File: config.mk
export PLATFORM = ihp-sg13g2
export DESIGN_NAME = alu_result_fifo
export DESIGN_NICKNAME = d
export VERILOG_FILES = /design/src/rtl/alu_pkg.sv /design/src/rtl/alu_result_mem.sv /design/src/rtl/alu_result_fifo.sv
export SDC_FILE = /design/constraint.sdc
export NUM_CORES = 1
export LEC_CHECK = 0
export ABC_AREA = 1
export BUFFER_PORTS_ARGS = -buffer_cell sg13g2_buf_4
export CAP_MARGIN = 20
export CELL_PAD_IN_SITES_DETAIL_PLACEMENT = 1
export CELL_PAD_IN_SITES_GLOBAL_PLACEMENT = 1
export CORE_UTILIZATION = 45
export DETAILED_ROUTE_END_ITERATION = 7
export PLACE_DENSITY_LB_ADDON = 0.1
export REMOVE_ABC_BUFFERS = 1
export SLEW_MARGIN = 20
export SYNTH_ARGS = -nofsm -noshare
export SYNTH_HDL_FRONTEND = slang
export SYNTH_SLANG_ARGS = --single-unit
export TNS_END_PERCENT = 30
File: constraint.sdc
create_clock -name clk -period 2.09 [get_ports clk]
set_input_delay 0.3135 -clock clk [delete_from_list [all_inputs] [get_ports clk]]
set_output_delay 0.3135 -clock clk [all_outputs]
set_load 0.02 [all_outputs]
File: src/rtl/alu_pkg.sv
// Shared types for the ALU result FIFO: function code, result entry and occupancy states.
package alu_pkg;

  localparam int unsigned ALU_WIDTH = 32;

  typedef logic [2:0] alu_f_t;

  typedef struct packed {
    alu_f_t                 f;
    logic [ALU_WIDTH-1:0]   y;
    logic                   zero;
    logic                   carry;
    logic                   overflow;
  } alu_result_t;

  typedef enum logic [1:0] {
    EMPTY   = 2'd0,
    PARTIAL = 2'd1,
    FULL    = 2'd2
  } fifo_state_t;

  function automatic logic [15:0] sat_inc16(input logic [15:0] v);
    return (v == 16'hFFFF) ? v : v + 16'd1;
  endfunction

endpackage

File: src/rtl/alu_result_mem.sv
// Result storage: DEPTH x alu_result_t, one synchronous write port, one asynchronous read port.
module alu_result_mem
  import alu_pkg::*;
#(
  parameter int DEPTH = 4,
  parameter int AW    = $clog2(DEPTH)
) (
  input  logic          clk,
  input  logic          i_we,
  input  logic [AW-1:0] i_waddr,
  input  alu_result_t   i_wdata,
  input  logic [AW-1:0] i_raddr,
  output alu_result_t   o_rdata
);

  alu_result_t r_mem [DEPTH];

  // NOTE: no reset on the array; the top masks the head word whenever the FIFO is empty.
  always_ff @(posedge clk) begin
    if (i_we) begin
      r_mem[i_waddr] <= i_wdata;
    end
  end

  assign o_rdata = r_mem[i_raddr];

endmodule

File: src/rtl/alu_result_fifo.sv
// Elastic buffer for ALU results with occupancy FSM, saturating pop counter and optional
// sticky carry/overflow flags (enabled by defining ALU_RESULT_FIFO_STICKY_EN). WIDTH must equal alu_pkg::ALU_WIDTH.
module alu_result_fifo
  import alu_pkg::*;
#(
  parameter int WIDTH = 32,
  parameter int DEPTH = 4
) (
  input  logic                       clk,
  input  logic                       reset,
  input  logic                       in_valid,
  output logic                       in_ready,
  input  logic [2:0]                 in_f,
  input  logic [WIDTH-1:0]           in_y,
  input  logic                       in_zero,
  input  logic                       in_carry,
  input  logic                       in_overflow,
  output logic                       out_valid,
  input  logic                       out_ready,
  output logic [2:0]                 out_f,
  output logic [WIDTH-1:0]           out_y,
  output logic                       out_zero,
  output logic                       out_carry,
  output logic                       out_overflow,
  output logic [$clog2(DEPTH+1)-1:0] count,
  input  logic                       clear_sticky,
  output logic                       sticky_carry,
  output logic                       sticky_overflow,
  output logic [15:0]                pop_total
);

  localparam int PTR_W = $clog2(DEPTH);
  localparam int CNT_W = $clog2(DEPTH+1);
  localparam logic [CNT_W-1:0] CNT_FULL = CNT_W'(DEPTH);
  localparam logic [CNT_W-1:0] CNT_ONE  = CNT_W'(1);
  localparam logic [PTR_W-1:0] PTR_ONE  = PTR_W'(1);

  logic [PTR_W-1:0] r_wr_ptr;
  logic [PTR_W-1:0] r_rd_ptr;
  logic [CNT_W-1:0] r_count;
  logic [15:0]      r_pop_total;
  fifo_state_t      r_state;
  fifo_state_t      w_state_next;
  logic             w_push;
  logic             w_pop;
  alu_result_t      w_wr_entry;
  alu_result_t      w_head;

  // Handshake depends only on the registered count, so out_ready never reaches in_ready.
  assign in_ready  = (r_count < CNT_FULL);
  assign out_valid = (r_count != '0);
  assign w_push    = in_valid && in_ready && !reset;
  assign w_pop     = out_valid && out_ready && !reset;

  assign w_wr_entry = '{f: in_f, y: in_y, zero: in_zero, carry: in_carry, overflow: in_overflow};

  alu_result_mem #(
    .DEPTH (DEPTH)
  ) u_mem (
    .clk     (clk),
    .i_we    (w_push),
    .i_waddr (r_wr_ptr),
    .i_wdata (w_wr_entry),
    .i_raddr (r_rd_ptr),
    .o_rdata (w_head)
  );

  // NOTE: sequential state uses non-blocking assignments so every flop samples pre-edge values.
  always_ff @(posedge clk) begin
    if (reset) begin
      r_wr_ptr    <= '0;
      r_rd_ptr    <= '0;
      r_count     <= '0;
      r_pop_total <= '0;
    end else begin
      if (w_push) r_wr_ptr <= r_wr_ptr + PTR_ONE;
      if (w_pop)  r_rd_ptr <= r_rd_ptr + PTR_ONE;
      case ({w_push, w_pop})
        2'b10:   r_count <= r_count + CNT_ONE;
        2'b01:   r_count <= r_count - CNT_ONE;
        default: r_count <= r_count;
      endcase
      if (w_pop) r_pop_total <= sat_inc16(r_pop_total);
    end
  end

  always_ff @(posedge clk) begin
    if (reset) r_state <= EMPTY;
    else       r_state <= w_state_next;
  end

  // NOTE: next-state defaults to the current state before the case, so no latch is inferred.
  always_comb begin
    w_state_next = r_state;
    unique case (r_state)
      EMPTY: begin
        if (w_push) w_state_next = PARTIAL;
      end
      PARTIAL: begin
        if (w_push && !w_pop && (r_count == CNT_FULL - CNT_ONE))
          w_state_next = FULL;
        else if (w_pop && !w_push && (r_count == CNT_ONE))
          w_state_next = EMPTY;
      end
      FULL: begin
        if (w_pop) w_state_next = PARTIAL;
      end
      default: w_state_next = EMPTY;
    endcase
  end

  // Head fields read as zero while empty, which also gives the all-zero reset value.
  assign out_f        = out_valid ? w_head.f        : '0;
  assign out_y        = out_valid ? w_head.y        : '0;
  assign out_zero     = out_valid && w_head.zero;
  assign out_carry    = out_valid && w_head.carry;
  assign out_overflow = out_valid && w_head.overflow;
  assign count        = r_count;
  assign pop_total    = r_pop_total;

`ifdef ALU_RESULT_FIFO_STICKY_EN
  logic r_sticky_carry;
  logic r_sticky_overflow;

  // A set in the same cycle as clear_sticky takes priority.
  always_ff @(posedge clk) begin
    if (reset) begin
      r_sticky_carry    <= 1'b0;
      r_sticky_overflow <= 1'b0;
    end else begin
      r_sticky_carry    <= (w_push && in_carry)    || (r_sticky_carry    && !clear_sticky);
      r_sticky_overflow <= (w_push && in_overflow) || (r_sticky_overflow && !clear_sticky);
    end
  end

  assign sticky_carry    = r_sticky_carry;
  assign sticky_overflow = r_sticky_overflow;
`else
  logic w_unused_clear_sticky;
  assign w_unused_clear_sticky = clear_sticky;
  assign sticky_carry          = 1'b0;
  assign sticky_overflow       = 1'b0;
`endif

endmodule
==> run_results.csv <==
group,metric,value,unit
outcome,status,"finished with violations",
outcome,violations,"fanout limit",
clock_network,cts-root-buf,"buf_8",
timing,post-route-min-period,1.95,ns
cells_and_area,post-route-util,0.599,
global_routing,antenna_found_initial,0,
route,drtPass1Iterations,4,
logic_synthesis,yosys_warnings,1,
logic_synthesis,avgSynthCellArea,15.5,sq um
cells_and_area,syn2layout_area_growth,30.5,%
clock_network,clk_pin_slew,0.03,ns
global_routing,grt_overflow,0,
global_routing,grt_pass1_wl,48.9,mm
place,place_congestion,0.498,
place,placed_area,0.0184,sq mm
timing,rsz0062_at_grt,"false",
route,wirelength,30.9,mm
power,power.density,495,mW/mm^2
critical_path,cp.required,1.78,ns
route,maxUsedRoutingLayer,"Metal4",
logic_synthesis,synth_cells,991,
critical_path,path_class,"reg2out",
place,dp_slack,0.326,ns
clock_network,ctsHoldBuffers,0,
global_routing,grtUsageTotal,0.0856,
global_routing,grt_pass1_vias,7687,
clock_network,cts_tree,"done",
die,num_rows,48,
die,die_x,220,um
logic_synthesis,syn_area,0.0153,sq mm
place,dp_cells,1313,
critical_path,startpoint_type,"flop",
logic_synthesis,synth-simple-area-share,0.187,
timing,max_freq,0.513,GHz
timing,drv_fanout,1,
timing,setup_slack,0.142,ns
route,wl_per_cell,22.4,um
logic_synthesis,synth_comb_area_leader,"simple AND/OR/NAND/NOR gates",
cells_and_area,instances_no_fill,1377,
logic_synthesis,synth_cell_types,22,
route,remaining_drc_errors,0,
route,final_antenna_net_count,0,
global_routing,grt_max_degree,17,
timing,final.period_utilization,0.932,
critical_path,arrival,1.63,ns
logic_synthesis,synth_compound_area_frac,0.167,
die,n_tap_cell,0,
logic_synthesis,ys_seq_elements,177,
route,viasPerCell,5.21,
route,drtIter0Drc,307,
logic_synthesis,muxShareOfSynthArea,0,
die,start_util,0.459,
clock_network,postCtsSetupBuffers,0,
clock_network,cts_buffer_depth,3,
die,num_io_pins,104,
cells_and_area,drive_gt1_frac,0.122,
cells_and_area,finalInstanceArea,0.0200,sq mm
logic_synthesis,yosysSeqAreaShare,0.565,
logic_synthesis,synth_xor_area_frac,0.00946,
place,dp_hpwl,23.5,mm
route,route.metal4.wl,225,um
route,drt-metal2-wl,17.7,mm
clock_network,cts_resized,0,
cells_and_area,fin_nets,1407,
timing,drv_slew,0,
power,p_leak,826,nW
critical_path,critPathMaxFanout,8,
cells_and_area,antenna_cells,0,
clock_network,cts.htree.levels,5,
job,cap_violations,0,
timing,setup_viol,0,
critical_path,endpoint_kind,"primary output",
clock_network,clock-sinks,177,
die,coreArea,0.0334,sq mm
timing,hold_violations,0,
hold_path,hold_class,"in2reg",
timing,final.setup_skew,0.00511,ns
die,die-height,220,um
route,num_vias,7172,
route,wl_metal3,12.9,mm
timing,tightestPinTransition,0.332,ns
timing,max_slew_margin,0.868,
power,vdd_drop_max,12000,uV
timing,setup_tns,0,ns
die,floorplan.die_area,0.0482,sq mm
clock_network,clk_latency,0.37,ns
place,io_buffers,100,
clock_network,cts_buffers,49,
==> layer usage <==
metal	global-route usage	vias to the layer above
Metal1	-	3946
Metal2	0.221	3172
Metal3	0.131	54
Metal4	0	0
Metal5	0	-
==> cell type report <==
cell class | count | area, sq um
flip-flops and latches | 177 | 8670
tie cells | 179 | 1300
inverters | 98 | 535
repair buffers | 216 | 2350
fillers | 2247 | 13400
clock inverters | 15 | 81.6
multi-input cells | 643 | 5580
clock buffers | 49 | 1500
==> worst max-delay path, stage by stage (launching register included) <==
cell,delay (ns)
dfrbpq_1,0.22
nor3_1,0.17
buf_1,0.18
buf_1,0.26
buf_1,0.23
a21oi_1,0.10
buf_4,0.11
==> stage by stage <==
| step | power [mW] | hold WS (ns) |
|---|---|---|
| after floorplan | 6.09 | 0.266 |
| after global placement | 6.48 | 0.275 |
| after detailed placement | 6.53 | 0.279 |
| after CTS | 9.96 | 0.0794 |
| after global routing | 10.3 | 0.0724 |
| final | 9.90 | 0.0961 |
==> final timing paths <==
kind | depth (start not counted) | slack, ns | end | start
min | 2 | 0.1 | pop_total[10] | reset
max | 6 | 0.14 | out_y[22] | count[2]
max reg2reg | 11 | 0.33 | pop_total[12] | pop_total[1]
min reg2reg | 2 | 0.29 | u_mem.r_mem[2][34] | u_mem.r_mem[2][34]
==> kinds of logic (layout without fill, tap and decap cells) <==
family / count (synthesis) / after routing
AO/OA/AOI/OAI: 282 / 282
XOR/XNOR: 10 / 10
buffers and inverters: 169 / 378
flip-flops: 177 / 177
other: 2 / 179
AND/OR/NAND/NOR: 351 / 351
==> registers in the layout (all words and copies together), names as in the netlist, named ones only <==
| signal | cells |
|---|---|
| pop_total | 16 |
| count | 3 |
| u_mem.r_mem | 152 |
| r_rd_ptr | 2 |
| r_wr_ptr | 2 |
==> Yosys cell counts, drive strengths merged <==
cell type	n	area share
o21ai	197	0.12
nand2	184	0.088
dfrbpq	177	0.57
inv	98	0.035
a21oi	84	0.050
nand2b	78	0.046
buf	71	0.035
nand3	61	0.036
nor3	10	0.0073
nor2	8	0.0038
xnor2	7	0.0066
nor2b	6	0.0035
nand4	4	0.0028
xor2	3	0.0028
a21o	1	0.00083
tiehi	1	0.00047
tielo	1	0.00047
==> cell usage in the layout, fill, tap and decap left out, drive strengths merged <==
cell type	count
a21o	1
a21oi	84
buf	265
dfrbpq	177
inv	113
nand2	184
nand2b	78
nand3	61
nand4	4
nor2	8
nor2b	6
nor3	10
o21ai	197
tiehi	177
tielo	2
xnor2	7
xor2	3
==> where the power goes <==
| group | total [mW] | internal [mW] | switching, mW |
|---|---|---|---|
| logic | 1.06 | 0.477 | 0.578 |
| registers | 5.44 | 5.27 | 0.164 |
| clock network | 3.41 | 2.29 | 1.12 |
Note: power is estimated with default switching activity, not from simulation.
